`config.mk`:
```
export PLATFORM = ihp-sg13g2
export DESIGN_NAME = instr_fetch_seq
export DESIGN_NICKNAME = d
export VERILOG_FILES = /design/src/rtl/instr_fetch_seq_pkg.sv /design/src/rtl/instr_fetch_seq_pc_next_calc.sv /design/src/rtl/instr_fetch_seq.sv
export SDC_FILE = /design/constraint.sdc
export NUM_CORES = 1
export LEC_CHECK = 0
export ABC_AREA = 1
export ABC_CLOCK_PERIOD_IN_PS = 2100
export BUFFER_PORTS_ARGS = -buffer_cell sg13g2_buf_1
export CAP_MARGIN = 15
export CELL_PAD_IN_SITES_DETAIL_PLACEMENT = 1
export CELL_PAD_IN_SITES_GLOBAL_PLACEMENT = 1
export CORE_ASPECT_RATIO = 1.5
export CORE_MARGIN = 25
export CORE_UTILIZATION = 40
export CTS_BUF_LIST = sg13g2_buf_8 sg13g2_buf_16
export DETAILED_ROUTE_END_ITERATION = 16
export PLACE_DENSITY = 0.82
export SLEW_MARGIN = 20
export SYNTH_ARGS = -nofsm -noshare
export SYNTH_HDL_FRONTEND = slang
export SYNTH_SLANG_ARGS = --single-unit
```
`constraint.sdc`:
```
create_clock -name CLK -period 2.1 [get_ports CLK]
set_input_delay 0.42 -clock CLK [delete_from_list [all_inputs] [get_ports CLK]]
set_output_delay 0.42 -clock CLK [all_outputs]
set_load 0.02 [all_outputs]
```
`src/rtl/instr_fetch_seq_pkg.sv`:
```
// Shared types and constants for the instruction fetch/sequencer.
package instr_fetch_seq_pkg;

    typedef enum logic [1:0] {
        IDLE   = 2'd0,
        FETCH  = 2'd1,
        EXEC   = 2'd2,
        HALTED = 2'd3
    } fetch_state_t;

    localparam logic [3:0] kOPC_HALT = 4'd0;
    localparam logic [3:0] kOPC_BEQ  = 4'd4;
    localparam logic [3:0] kOPC_BGT  = 4'd5;
    localparam logic [3:0] kOPC_BLT  = 4'd6;

    localparam int OPC_MSB     = 8;
    localparam int OPC_LSB     = 5;
    localparam int LASTBIT_POS = 0;

endpackage

```
`src/rtl/instr_fetch_seq_pc_next_calc.sv`:
```
// Next-PC selection: hold on halt, PC-relative taken branch, else PC+1.
// Purely combinational; all arithmetic wraps modulo 2^PC_W.
module instr_fetch_seq_pc_next_calc #(
    parameter int PC_W  = 10,
    parameter int OFF_W = 8
) (
    input  logic [PC_W-1:0]  pc_i,
    input  logic             halt_i,
    input  logic             take_i,
    input  logic [OFF_W-1:0] offset_i,
    output logic [PC_W-1:0]  pc_next_o
);

    logic [PC_W-1:0] off_ext;

    assign off_ext = {{(PC_W-OFF_W){offset_i[OFF_W-1]}}, offset_i};

    always_comb begin
        if (halt_i) begin
            pc_next_o = pc_i;
        end else if (take_i) begin
            pc_next_o = pc_i + off_ext;
        end else begin
            pc_next_o = pc_i + PC_W'(1);
        end
    end

endmodule

```
`src/rtl/instr_fetch_seq.sv`:
```
// Fetch/sequencer: owns PC, fetches from sync ROM, retires one instruction per 2 cycles.
// STALL holds EXEC in place; START is only honoured from IDLE or HALTED.
module instr_fetch_seq
    import instr_fetch_seq_pkg::*;
#(
    parameter int              PC_W       = 10,
    parameter int              INSTR_W    = 9,
    parameter int              OFF_W      = 8,
    parameter logic [PC_W-1:0] START_ADDR = '0,
    parameter int              CNT_W      = 16
) (
    input  logic               CLK,
    input  logic               RESET_N,
    input  logic               START,
    output logic [PC_W-1:0]    IMEM_ADDR,
    input  logic [INSTR_W-1:0] IMEM_DATA,
    output logic [INSTR_W-1:0] INSTRUCTION,
    output logic [3:0]         OPCODE,
    output logic               LASTBIT,
    output logic               INSTR_VALID,
    input  logic               HALT,
    input  logic               BRANCH,
    input  logic               BRANCH_TAKEN,
    input  logic [OFF_W-1:0]   BRANCH_OFFSET,
    input  logic               STALL,
    output logic [PC_W-1:0]    PC,
    output logic               DONE,
    output logic [CNT_W-1:0]   INSTR_COUNT
);

    fetch_state_t        state_q;
    logic [PC_W-1:0]     pc_q;
    logic [PC_W-1:0]     pc_d;
    logic [INSTR_W-1:0]  instr_q;
    logic                valid_q;
    logic                done_q;
    logic [CNT_W-1:0]    cnt_q;
    logic [CNT_W-1:0]    cnt_d;

    instr_fetch_seq_pc_next_calc #(
        .PC_W  (PC_W),
        .OFF_W (OFF_W)
    ) u_pc_next (
        .pc_i      (pc_q),
        .halt_i    (HALT),
        .take_i    (BRANCH & BRANCH_TAKEN),
        .offset_i  (BRANCH_OFFSET),
        .pc_next_o (pc_d)
    );

    // Retire count sticks at all-ones rather than rolling over.
    assign cnt_d = (cnt_q == '1) ? cnt_q : cnt_q + CNT_W'(1);

    always_ff @(posedge CLK or negedge RESET_N) begin
        if (!RESET_N) begin
            state_q <= IDLE;
            pc_q    <= START_ADDR;
            instr_q <= '0;
            valid_q <= 1'b0;
            done_q  <= 1'b0;
            cnt_q   <= '0;
        end else begin
            case (state_q)
                IDLE, HALTED: begin
                    if (START) begin
                        pc_q    <= START_ADDR;
                        cnt_q   <= '0;
                        done_q  <= 1'b0;
                        state_q <= FETCH;
                    end
                end
                FETCH: begin
                    instr_q <= IMEM_DATA;
                    valid_q <= 1'b1;
                    state_q <= EXEC;
                end
                EXEC: begin
                    if (!STALL) begin
                        pc_q    <= pc_d;
                        cnt_q   <= cnt_d;
                        valid_q <= 1'b0;
                        if (HALT) begin
                            done_q  <= 1'b1;
                            state_q <= HALTED;
                        end else begin
                            state_q <= FETCH;
                        end
                    end
                end
                default: begin
                    valid_q <= 1'b0;
                    done_q  <= 1'b0;
                    state_q <= IDLE;
                end
            endcase
        end
    end

    assign IMEM_ADDR   = pc_q;
    assign PC          = pc_q;
    assign INSTRUCTION = instr_q;
    assign OPCODE      = instr_q[OPC_MSB:OPC_LSB];
    assign LASTBIT     = instr_q[LASTBIT_POS];
    assign INSTR_VALID = valid_q;
    assign DONE        = done_q;
    assign INSTR_COUNT = cnt_q;

endmodule

```
# After elaboration in Yosys (flattened, before gate mapping)
# Index checks and enable logic that the tools add are counted.
# op_classes
multipliers	0
add_sub_neg	3
eq_ne	9
reduce_logical	9
div_mod_pow	0
bitwise_logic	1
n_mux	19
n_lt_le_gt_ge	0
shift	0
# ops
cell	count
16-bit 2-to-1 mux	3
10-bit 2-to-1 mux	4
16-bit case mux with 2 select lines	1
10-bit case mux with 2 select lines	1
16-bit by 1-bit adder with 16-bit output (second input constant)	1
16-bit == test (second input constant)	1
4-bit AND reduction	3
10-bit by 1-bit adder with 10-bit output (second input constant)	1
10-bit adder	1
2-bit != test (second input constant)	5
2-bit 2-to-1 mux	3
2-bit case mux with 3 select lines	1
2-bit == test (second input constant)	2
1-bit 2-to-1 mux	4
1-bit case mux with 2 select lines	2
2-bit AND reduction	2
2-bit nonzero test	2
2-bit by 1-bit == test with 1-bit output (second input constant)	1
2-bit zero test	1
2-bit OR reduction	1
1-bit AND	1
# word_totals
word_cells	47
inputBits	24
ramBits	0
mem_bits_ro	0
memories	0
out_inout_bits	52
ff_bits	39
latchBits	0

# Longest topological paths before layout
# Gate-level depths: netlist of the first run.
# logic_depth
ltp_word	5
depth_mapped	17
depth_no_buf	16

# Cells and area by module
# From an unflattened synthesis of the first run, not the netlist that was laid out.
# unflattened
cells_unflattened	304
area_unflattened_um2	4258.3
# by_module_without_submodules
mod	cells_per_inst	instances	seq_area_each_um2	area_per_inst_um2
instr_fetch_seq	230	1	1910.6	3523.5
instr_fetch_seq_pc_next_calc	74	1	0.0	734.8

# Least setup slack after synthesis of the first run
# Ideal clock, no wire load.
# synth_path
path_kind	register -> register
from	reg cnt_q[0], in the netlist INSTR_COUNT[0]
to	reg cnt_q[14], in the netlist INSTR_COUNT[14]
stages_incl_launch_ff	18
arrival_time_ns	1.767
n_path_buf	1
path_slack_ns	0.205
required_time_ns	1.972
period_less_slack_ns	1.895
setup_ns	0.128
path_cell_list	dfrbpq_1 nand3_1 nor2b_2 nand2_2 nor2b_2 nand2_2 nor2b_2 nand2_2 nor2b_2 nand2_2 nor2b_2 nand2_2 nor2b_2 nand2_2 o21ai_1 buf_8 nand2_2 o21ai_1
# synth_between
elab_chain_cells	4
word_cells_on_any_way	7
classes_between	1 x add/sub; 2 x eq/ne; 3 x mux; 1 x reduce/logical
# synth_lines
element	line	text
start, declared	instr_fetch_seq.sv:37	logic [CNT_W-1:0] cnt_q;
start signal, assigned	instr_fetch_seq.sv:80	cnt_q <= cnt_d;
16-bit by 1-bit adder with 16-bit output	instr_fetch_seq.sv:52	assign cnt_d = (cnt_q == '1) ? cnt_q : cnt_q + CNT_W'(1);
16-bit 2-to-1 mux	instr_fetch_seq.sv:52	
16-bit 2-to-1 mux	instr_fetch_seq.sv:78	if (!STALL) begin
16-bit case mux with 2 select lines	instr_fetch_seq.sv:63	case (state_q)
# Parallel ways exist; a longest one is shown, timed or not. The select of a mux whose other input is x is not followed.
# A chain may end at the register's enable or synchronous reset.

# Worst setup path after layout of the first run
# layout_path
from	reg cnt_q[0], in the netlist INSTR_COUNT[0]
to	reg cnt_q[5], in the netlist INSTR_COUNT[5]
# Same word-level chain as after synthesis.

==> results_dict.tcl, run 1 <==
set metrics [dict create \
    slew_headroom 0.892 \
    ys_top_cells_by_count "dfrbpq_1, inv_1, o21ai_1, nand2_1, nand2_2" \
    yosysMostFrequentCell "dfrbpq_1" \
    cts_tree "built" \
    hold_class "flip-flop to flip-flop" \
    grt.total_usage 0.0568 \
    ys_ff_latch 39 \
    end_kind "flip-flop" \
    path_clk_slew_ps 30 \
    power_density_mw_per_mm2 545 \
    synth_warnings 1 \
    tightestPinTransition_ps 270 \
    cts-buffers-inserted 9 \
    cp.arrival_ps 2000 \
    final_cells 369 \
    p_leak_nw 296 \
    drv_cap 0 \
    drt-initial-drc-count 128 \
    r2r-start "INSTR_COUNT[0]" \
    synthDominantCellAreaShare 0.467 \
    p_total_w 0.00266 \
    highest_layer "Metal4" \
    synthFlopType "dfrbpq_1" \
    hold_start "DONE" \
    synth_area_mm2 0.00409 \
    route.detailed.drc 0 \
    cts_max_path_buffers 2 \
    worstHoldEndpoint "DONE" \
    grt_first_pass_wirelength_um 14400 \
    dp_hpwl_um 7590 \
    die_height_um 174 \
    dr_total_vias 2004 \
    metal4WireLength_um 174 \
    wl_metal2_um 5630 \
    area_growth_pct 19.5 \
    path_cells "nand3_1 > nor2b_2 > nand2_2 > nor2b_2 > nand2_2 > nor2b_2 > nand2_2 > nor2b_2 > nand2_2 > nor2b_2 > nand2_2 > nor2b_2 > nand2_2 > o21ai_1 > buf_2 > buf_4 > nand2_2 > o21ai_1" \
    io_buffers 75 \
    crit_top_cell "nand2_2" \
    grt_start_max_net_pins 9 \
    finalMaxSlewViolations 0 \
    nets 394 \
    design.core.area_mm2 0.00993 \
    fmax_ghz 0.509 \
    ff_latch_area_mm2 0.00192 \
    tap_cells 0 \
    finalHoldViolCount 0 \
    r2r_end "INSTR_COUNT[5]" \
    slowest_stage "dfrbpq_2" \
    critPathKind "flip-flop to flip-flop" \
    antenna_found_initial 0 \
    htreeDepth 3 \
    num_io_pins 76 \
    syn_avg_cell_area_um2 14.7 \
    cts_root_buf "buf_8" \
    row_count 32 \
    hold_path_depth 2 \
    syn_inst 278 \
    status "finished, final reports clean" \
    finalCriticalPeriod_ps 1960 \
    seq_area_frac_synth 0.467 \
    path_max_fanout 8 \
    fp.dieArea_mm2 0.0231 \
    layout-drive-gt1-share 0.125 \
    die_w_um 133 \
    grt-ovfl-total 0 \
    peakVddDrop_mv 4.48 \
    yosys-top-cells-area "dfrbpq_1, o21ai_1, nand2_2, inv_1, nand2_1" \
    antenna_cells 0 \
    fin_crit_sh 0.935 \
    vias_per_cell 5.43 \
    drv_fanout 0 \
    startpoint_type "flip-flop" \
    final_util 0.493 \
    ant_nets 0 \
    reg2regPathDepth 18 \
    clk_latency_ps 170 \
    fin_setup_tns_ps 0 \
    syn-num-nets 302 \
    routabilityCongestion 0.549 \
    yosysUniqueCellTypes 23 \
    cp_slowest_stage_delay_ps 210 \
    n_fill_cell 744 \
    skew_ps 2.15 \
    wl_metal3_um 3680 \
    yosysTopAreaCell "dfrbpq_1" \
    dp_cells 352 \
    first_global_vias 2064 \
    clock_sinks 39 \
    hold_buffers 0 \
    required_ps 2140 \
    r2r_slack_ps 140 \
    dr.pass1.iters 4 \
    multi_input_area_mm2 0.00178 \
    routed_wl_um 9490 \
    initial_core_util 0.412 \
    setup_viol 0 \
    avgRoutedWirePerCell_um 25.7 \
]
[power by group]
part / switching, W / internal [W] / total, W
combinational: 0.000535 / 0.000316 / 0.000850
sequential: 0.0000657 / 0.00124 / 0.00130
clock: 0.000194 / 0.000315 / 0.000510
[cell type report]
| type | count | area share |
|---|---|---|
| sequential | 39 | 0.392 |
| inverter | 37 | 0.0412 |
| multi-input combinational | 181 | 0.364 |
| timing repair buffer | 102 | 0.159 |
| clock inverter | 1 | 0.00111 |
| clock buffer | 9 | 0.0434 |
[flip-flops by register name, summed over array words and instances, names as in the netlist]
register	cells
IMEM_ADDR	10
DONE	1
INSTRUCTION	9
INSTR_VALID	1
state_q	2
INSTR_COUNT	16
[cells by family after synthesis]
group / share of synthesized area
AND/OR/NAND/NOR: 0.266
XOR/XNOR: 0.0142
multiplexers: 0.0399
buffers and inverters: 0.0984
AO/OA/AOI/OAI: 0.115
flip-flops: 0.467
[per-layer routing]
metal	global-route usage	up-vias
Metal1	-	1108
Metal5	0	-
Metal4	0.000588	0
Metal3	0.0777	22
Metal2	0.158	874
[stage by stage]
stage	instance area, µm²	worst slack, ps	hold WS [ps]
global placement	4590	167	273
floorplan	4090	205	289
detailed placement	4590	27.0	281
CTS	4820	83.1	289
finish	4890	136	283
global route	4890	-34.5	307
[worst max path at each step]
stage	slack [ps]	endpoint	cells past startpoint	startpoint
global route	-30	INSTR_COUNT[11]	18	INSTR_COUNT[0]
global placement	170	INSTR_COUNT[2]	17	INSTR_COUNT[0]
detailed placement	30	INSTR_COUNT[5]	17	INSTR_COUNT[2]
CTS	80	INSTR_COUNT[3]	18	INSTR_COUNT[0]
floorplan	210	INSTR_COUNT[14]	17	INSTR_COUNT[0]
finish	140	INSTR_COUNT[5]	18	INSTR_COUNT[0]
[placed cells by master, fill, tap and decap left out, drive strengths merged]
cell,Yosys,routed
buf,21,111
nand2,45,45
dfrbpq,39,39
inv,37,38
o21ai,36,36
nor2,15,15
nand3,15,15
nand2b,15,15
a21oi,12,12
nand3b,9,9
mux2,9,9
nor2b,9,9
nor3,6,6
xnor2,3,3
a22oi,2,2
or2,1,1
a21o,1,1
and2,1,1
and3,1,1
xor2,1,1
[timing repair]
item | 4_1_cts | 5_1_grt
cloned | 0 | 0
pin swaps | 1 | 2
endpoints found under the setup margin | 5 | 15
resized for setup | 0 | 8
setup buffers | 1 | 6
[worst max-delay path, delay by kind of cell (launching register included)]
family	cells	cell delay (ps)
compound gates	2	160
buf+inv	2	280
flops	1	210
simple gates	14	1180
(Power assumes the default switching activity.)
==> run 2, diff against run 1 <==
ABC_CLOCK_PERIOD_IN_PS = not set   (was 2100)
CORE_UTILIZATION = 36   (was 40)
PLACE_DENSITY = 0.78   (was 0.82)
RECOVER_POWER = 50   (was not set)
clock period = 1.7 ns   (was 2.1 ns; I/O delays follow)
==> results_dict.tcl, run 2 (same netlist as run 1, synthesis figures left out) <==
set metrics [dict create \
    r2r_end "INSTR_COUNT[14]" \
    finalMaxSlewViolations 0 \
    grt.total_usage 0.0556 \
    setup_viol 0 \
    final_cell_mix "buf_1, inv_1, dfrbpq_1, o21ai_1, nand2_1" \
    first_global_vias 2197 \
    layout.cells.most_common "buf_1" \
    end_kind "flip-flop" \
    drt-initial-drc-count 124 \
    r2r_slack_ps 10 \
    design.core.area_mm2 0.0111 \
    hold_start "DONE" \
    antenna_found_initial 0 \
    tightestPinTransition_ps 233 \
    ant_nets 0 \
    p_comb_frac 0.337 \
    fin_crit_sh 0.992 \
    tap_cells 0 \
    hold_buffers 0 \
    multi_input_area_mm2 0.00179 \
    cp.arrival_ps 1730 \
    num_io_pins 76 \
    fp.dieArea_mm2 0.0248 \
    dp_hpwl_um 8140 \
    p_seq_frac 0.472 \
    place_area_mm2 0.00475 \
    grt-ovfl-total 0 \
    final_cells 394 \
    antenna_cells 0 \
    hold_path_depth 2 \
    htreeDepth 3 \
    skew_ps 2.90 \
    drv_cap 0 \
    p_leak_nw 353 \
    required_ps 1740 \
    power_density_mw_per_mm2 668 \
    clk_latency_ps 170 \
    fin_area_mm2 0.00510 \
    fin_setup_tns_ps 0 \
    avgRoutedWirePerCell_um 25.3 \
    cts_tree "built" \
    initial_core_util 0.369 \
    cts-buffers-inserted 9 \
    fmax_ghz 0.593 \
    n_fill_cell 851 \
    p_sw_w 0.00102 \
    row_count 34 \
    finalCriticalPeriod_ps 1690 \
    path_max_fanout 6 \
    dr_total_vias 2111 \
    path_clk_slew_ps 30 \
    grt_start_max_net_pins 9 \
    slew_headroom 0.907 \
    hold_ws_ps 279 \
    dr.pass1.iters 4 \
    vias_per_cell 5.36 \
    dp_cells 367 \
    io_buffers 75 \
    die_height_um 181 \
    hold_class "flip-flop to flip-flop" \
    startpoint_type "flip-flop" \
    largest_reg_flops 16 \
    routabilityCongestion 0.502 \
    internal_power_w 0.00238 \
    r2r-start "INSTR_COUNT[2]" \
    fin_ws_ps 14.1 \
    grt_first_pass_wirelength_um 15600 \
    switching_share 0.301 \
    cts_max_path_buffers 2 \
    critPathKind "flip-flop to flip-flop" \
    reg2regPathDepth 18 \
    status "finished, final reports clean" \
    clock_sinks 39 \
    drv_fanout 0 \
    cts_root_buf "buf_8" \
    dp_slack_ps -49.7 \
    power_frac_clock 0.191 \
    worstHoldEndpoint "DONE" \
    finalHoldViolCount 0 \
    die_w_um 137 \
    ff_latch_area_mm2 0.00192 \
    area_growth_pct 24.6 \
    peakVddDrop_mv 5.04 \
    rsz0062_at_grt "true" \
    route.detailed.drc 0 \
    routed_wl_um 9980 \
    nets 413 \
    layout-drive-gt1-share 0.119 \
]
==> run 2: cell count changes in the layout (fill, tap and decap cells not counted), sizes merged <==
cell  delta
buf     +19
inv      +6
==> run 2: area by class of cell <==
class | count | share of cell area
clock inverter | 7 | 0.00747
clock buffer | 9 | 0.0416
inverter | 37 | 0.0395
sequential | 39 | 0.376
timing repair buffer | 121 | 0.185
multi-input combinational | 181 | 0.350
==> run 2: worst max-delay path, stage by stage (launching register included) <==
cell      delay, ps
dfrbpq_2        180
nand3_1         110
nor2b_2          90
nand2_2          60
nor2b_2          70
nand2_2          70
nor2b_2          70
nand2_2          70
nor2b_2          70
nand2_2          60
nor2b_2          70
nand2_2          70
nor2b_2          70
nand2_2          60
o21ai_1         140
buf_8           120
buf_1            90
nand2_2          50
o21ai_1          40
==> run 2: worst max path at each step <==
| stage | endpoint | cells after the start | start |
|---|---|---|---|
| 2_1_floorplan | INSTR_COUNT[14] | 17 | INSTR_COUNT[0] |
| 4_1_cts | INSTR_COUNT[5] | 18 | INSTR_COUNT[1] |
| 6_report | INSTR_COUNT[14] | 18 | INSTR_COUNT[2] |
| 5_1_grt | INSTR_COUNT[5] | 18 | INSTR_COUNT[2] |
| 3_3_place_gp | IMEM_ADDR[9] | 16 | BRANCH_TAKEN |
| 3_5_place_dp | INSTR_COUNT[2] | 18 | INSTR_COUNT[2] |
==> run 2: what timing repair did <==
item	4_1_cts	5_1_grt
gates resized for setup	2	2
endpoints found under the setup margin	13	18
setup buffers	5	6
hold endpoints to repair	0	0
pin swaps	2	2
==> run 2: power groups by stage <==
stage | registers, W | logic [W] | clock network, W
floorplan | 0.00171 | 0.000666 | 0
global placement | 0.00161 | 0.00108 | 0
detailed placement | 0.00162 | 0.00112 | 0
CTS | 0.00161 | 0.00117 | 0.000664
global route | 0.00163 | 0.00127 | 0.000700
finish | 0.00161 | 0.00115 | 0.000651
==> run 2: per-layer routing <==
| metal | global-route usage | wire, µm | vias to the layer above |
|---|---|---|---|
| Metal3 | 0.0687 | 3500 | 22 |
| Metal4 | 0 | 139 | 0 |
| Metal1 | - | - | 1147 |
| Metal2 | 0.165 | 6350 | 942 |
| Metal5 | 0 | 0 | - |
==> run 2: metrics by stage <==
| stage | total power, W | utilization |
|---|---|---|
| floorplan | 0.00238 | - |
| CTS | 0.00344 | 0.455 |
| finish | 0.00341 | 0.459 |
| global route | 0.00359 | 0.459 |
| detailed placement | 0.00274 | 0.428 |
| global placement | 0.00270 | 0.428 |
==> run 3, diff against run 2 <==
GPL_TIMING_DRIVEN = 0   (was not set)
==> results_dict.tcl, run 3 (same netlist as run 1, synthesis figures left out) <==
set metrics [dict create \
    status "complete, but fails checks" \
    violations "setup timing" \
    cts_tree "built" \
    cts_root_buf "buf_8" \
    dr_total_vias 2533 \
    routed_wl_um 12700 \
    clk_latency_ps 170 \
    antenna_found_initial 0 \
    layout-drive-gt1-share 0.145 \
    finalCriticalPeriod_ps 1900 \
    setup_viol 15 \
    vias_per_cell 5.49 \
    power_density_mw_per_mm2 657 \
    area_growth_pct 40.0 \
    drt-initial-drc-count 134 \
    hold_class "flip-flop to flip-flop" \
    antenna_cells 0 \
    design.core.area_mm2 0.0111 \
    htreeDepth 3 \
    drv_fanout 0 \
    fin_setup_tns_ps -2410 \
    fp.dieArea_mm2 0.0248 \
    p_leak_nw 314 \
    peakVddDrop_mv 4.58 \
    grt.total_usage 0.0721 \
    tightestPinTransition_ps 278 \
    final_cell_mix "buf_1, inv_1, dfrbpq_1, o21ai_1, nand2_2" \
    die_w_um 137 \
    fin_ws_ps -197 \
    fin_area_mm2 0.00573 \
    path_clk_slew_ps 30 \
    ant_nets 0 \
    place_area_mm2 0.00474 \
    finalHoldViolCount 0 \
    clock_sinks 39 \
    final_util 0.516 \
    largest_reg_flops 16 \
    dr.pass1.iters 4 \
    dp_slack_ps -684 \
    num_io_pins 76 \
    rsz0062_at_grt "true" \
    cts-buffers-inserted 9 \
    tap_cells 0 \
    nets 480 \
    hold_buffers 0 \
    grt_start_max_net_pins 9 \
    row_count 34 \
    ff_latch_area_mm2 0.00192 \
    io_buffers 75 \
    fin_crit_sh 1.12 \
    p_total_w 0.00377 \
    critPathKind "flip-flop to flip-flop" \
    grt-ovfl-total 0 \
    required_ps 1720 \
    avgRoutedWirePerCell_um 27.6 \
    routabilityCongestion 0.505 \
    n_fill_cell 827 \
    fmax_ghz 0.527 \
    grt_first_pass_wirelength_um 20000 \
    slew_headroom 0.889 \
    cts_max_path_buffers 2 \
    skew_ps 4.89 \
    end_kind "flip-flop" \
    first_global_vias 2645 \
    dp_hpwl_um 8100 \
    initial_core_util 0.369 \
    drv_cap 0 \
    cp.arrival_ps 1920 \
    die_height_um 181 \
    multi_input_area_mm2 0.00182 \
    route.detailed.drc 0 \
    path_max_fanout 8 \
    startpoint_type "flip-flop" \
    layout.cells.most_common "buf_1" \
    finalMaxSlewViolations 0 \
]
==> run 3: changes by cell type in the layout (fill, tap and decap cells not counted), sizes merged <==
cell,before,now
buf,130,197
==> run 3: routing by layer <==
layer   vias to the layer above  track usage  wire [µm]
Metal3                       59       0.0893       4520
Metal2                     1184        0.212       7660
Metal1                     1288            -          -
Metal5                        -            0          4
Metal4                        2      0.00162        553
==> run 3: critical path, cell delays in order (launching register included) <==
cell	delay [ps]
dfrbpq_2	190
nand3_1	140
nor2b_2	90
nand2_2	90
nor2b_2	80
nand2_2	70
nor2b_2	70
nand2_2	80
nor2b_2	80
nand2_2	70
nor2b_2	80
nand2_2	70
nor2b_2	70
nand2_2	60
o21ai_1	100
buf_2	140
buf_8	100
buf_16	70
nand2_2	40
o21ai_1	70
==> run 3: area by class of cell <==
cell class,count,area share
clock buffer,9,0.0370
sequential,39,0.334
multi-input combinational,181,0.318
timing repair buffer,167,0.233
buffer,21,0.0351
clock inverter,7,0.00665
inverter,37,0.0358
==> run 3: report_power, final <==
group	switching (W)	internal, W
Combinational	0.000817	0.000660
Sequential	0.0000823	0.00153
Clock	0.000274	0.000401
Total	0.00117	0.00259
==> run 3: stage by stage <==
stage	cells	hold slack, ps
after CTS	452	290
after detailed placement	366	283
after global placement	353	273
final	461	291
after global routing	461	302
after floorplan	278	289
==> run 3: final timing paths <==
| path | startpoint | end | slack, ps | cells after the start |
|---|---|---|---|---|
| max | INSTR_COUNT[0] | INSTR_COUNT[3] | -200 | 19 |
| min | DONE | DONE | 290 | 2 |
| max reg2reg | INSTR_COUNT[0] | INSTR_COUNT[3] | -200 | 19 |
| min reg2reg | DONE | DONE | 290 | 2 |
| max in group asynchronous | RESET_N | INSTR_COUNT[9] | 630 | 4 |
| min in group asynchronous | RESET_N | INSTR_COUNT[4] | 470 | 2 |
==> run 3: what timing repair did <==
item	CTS	global route
setup buffers	73	20
cloned	0	0
hold endpoints to repair	0	0
endpoints found under the setup margin	23	26
pin swaps	3	8
gates resized for setup	15	16
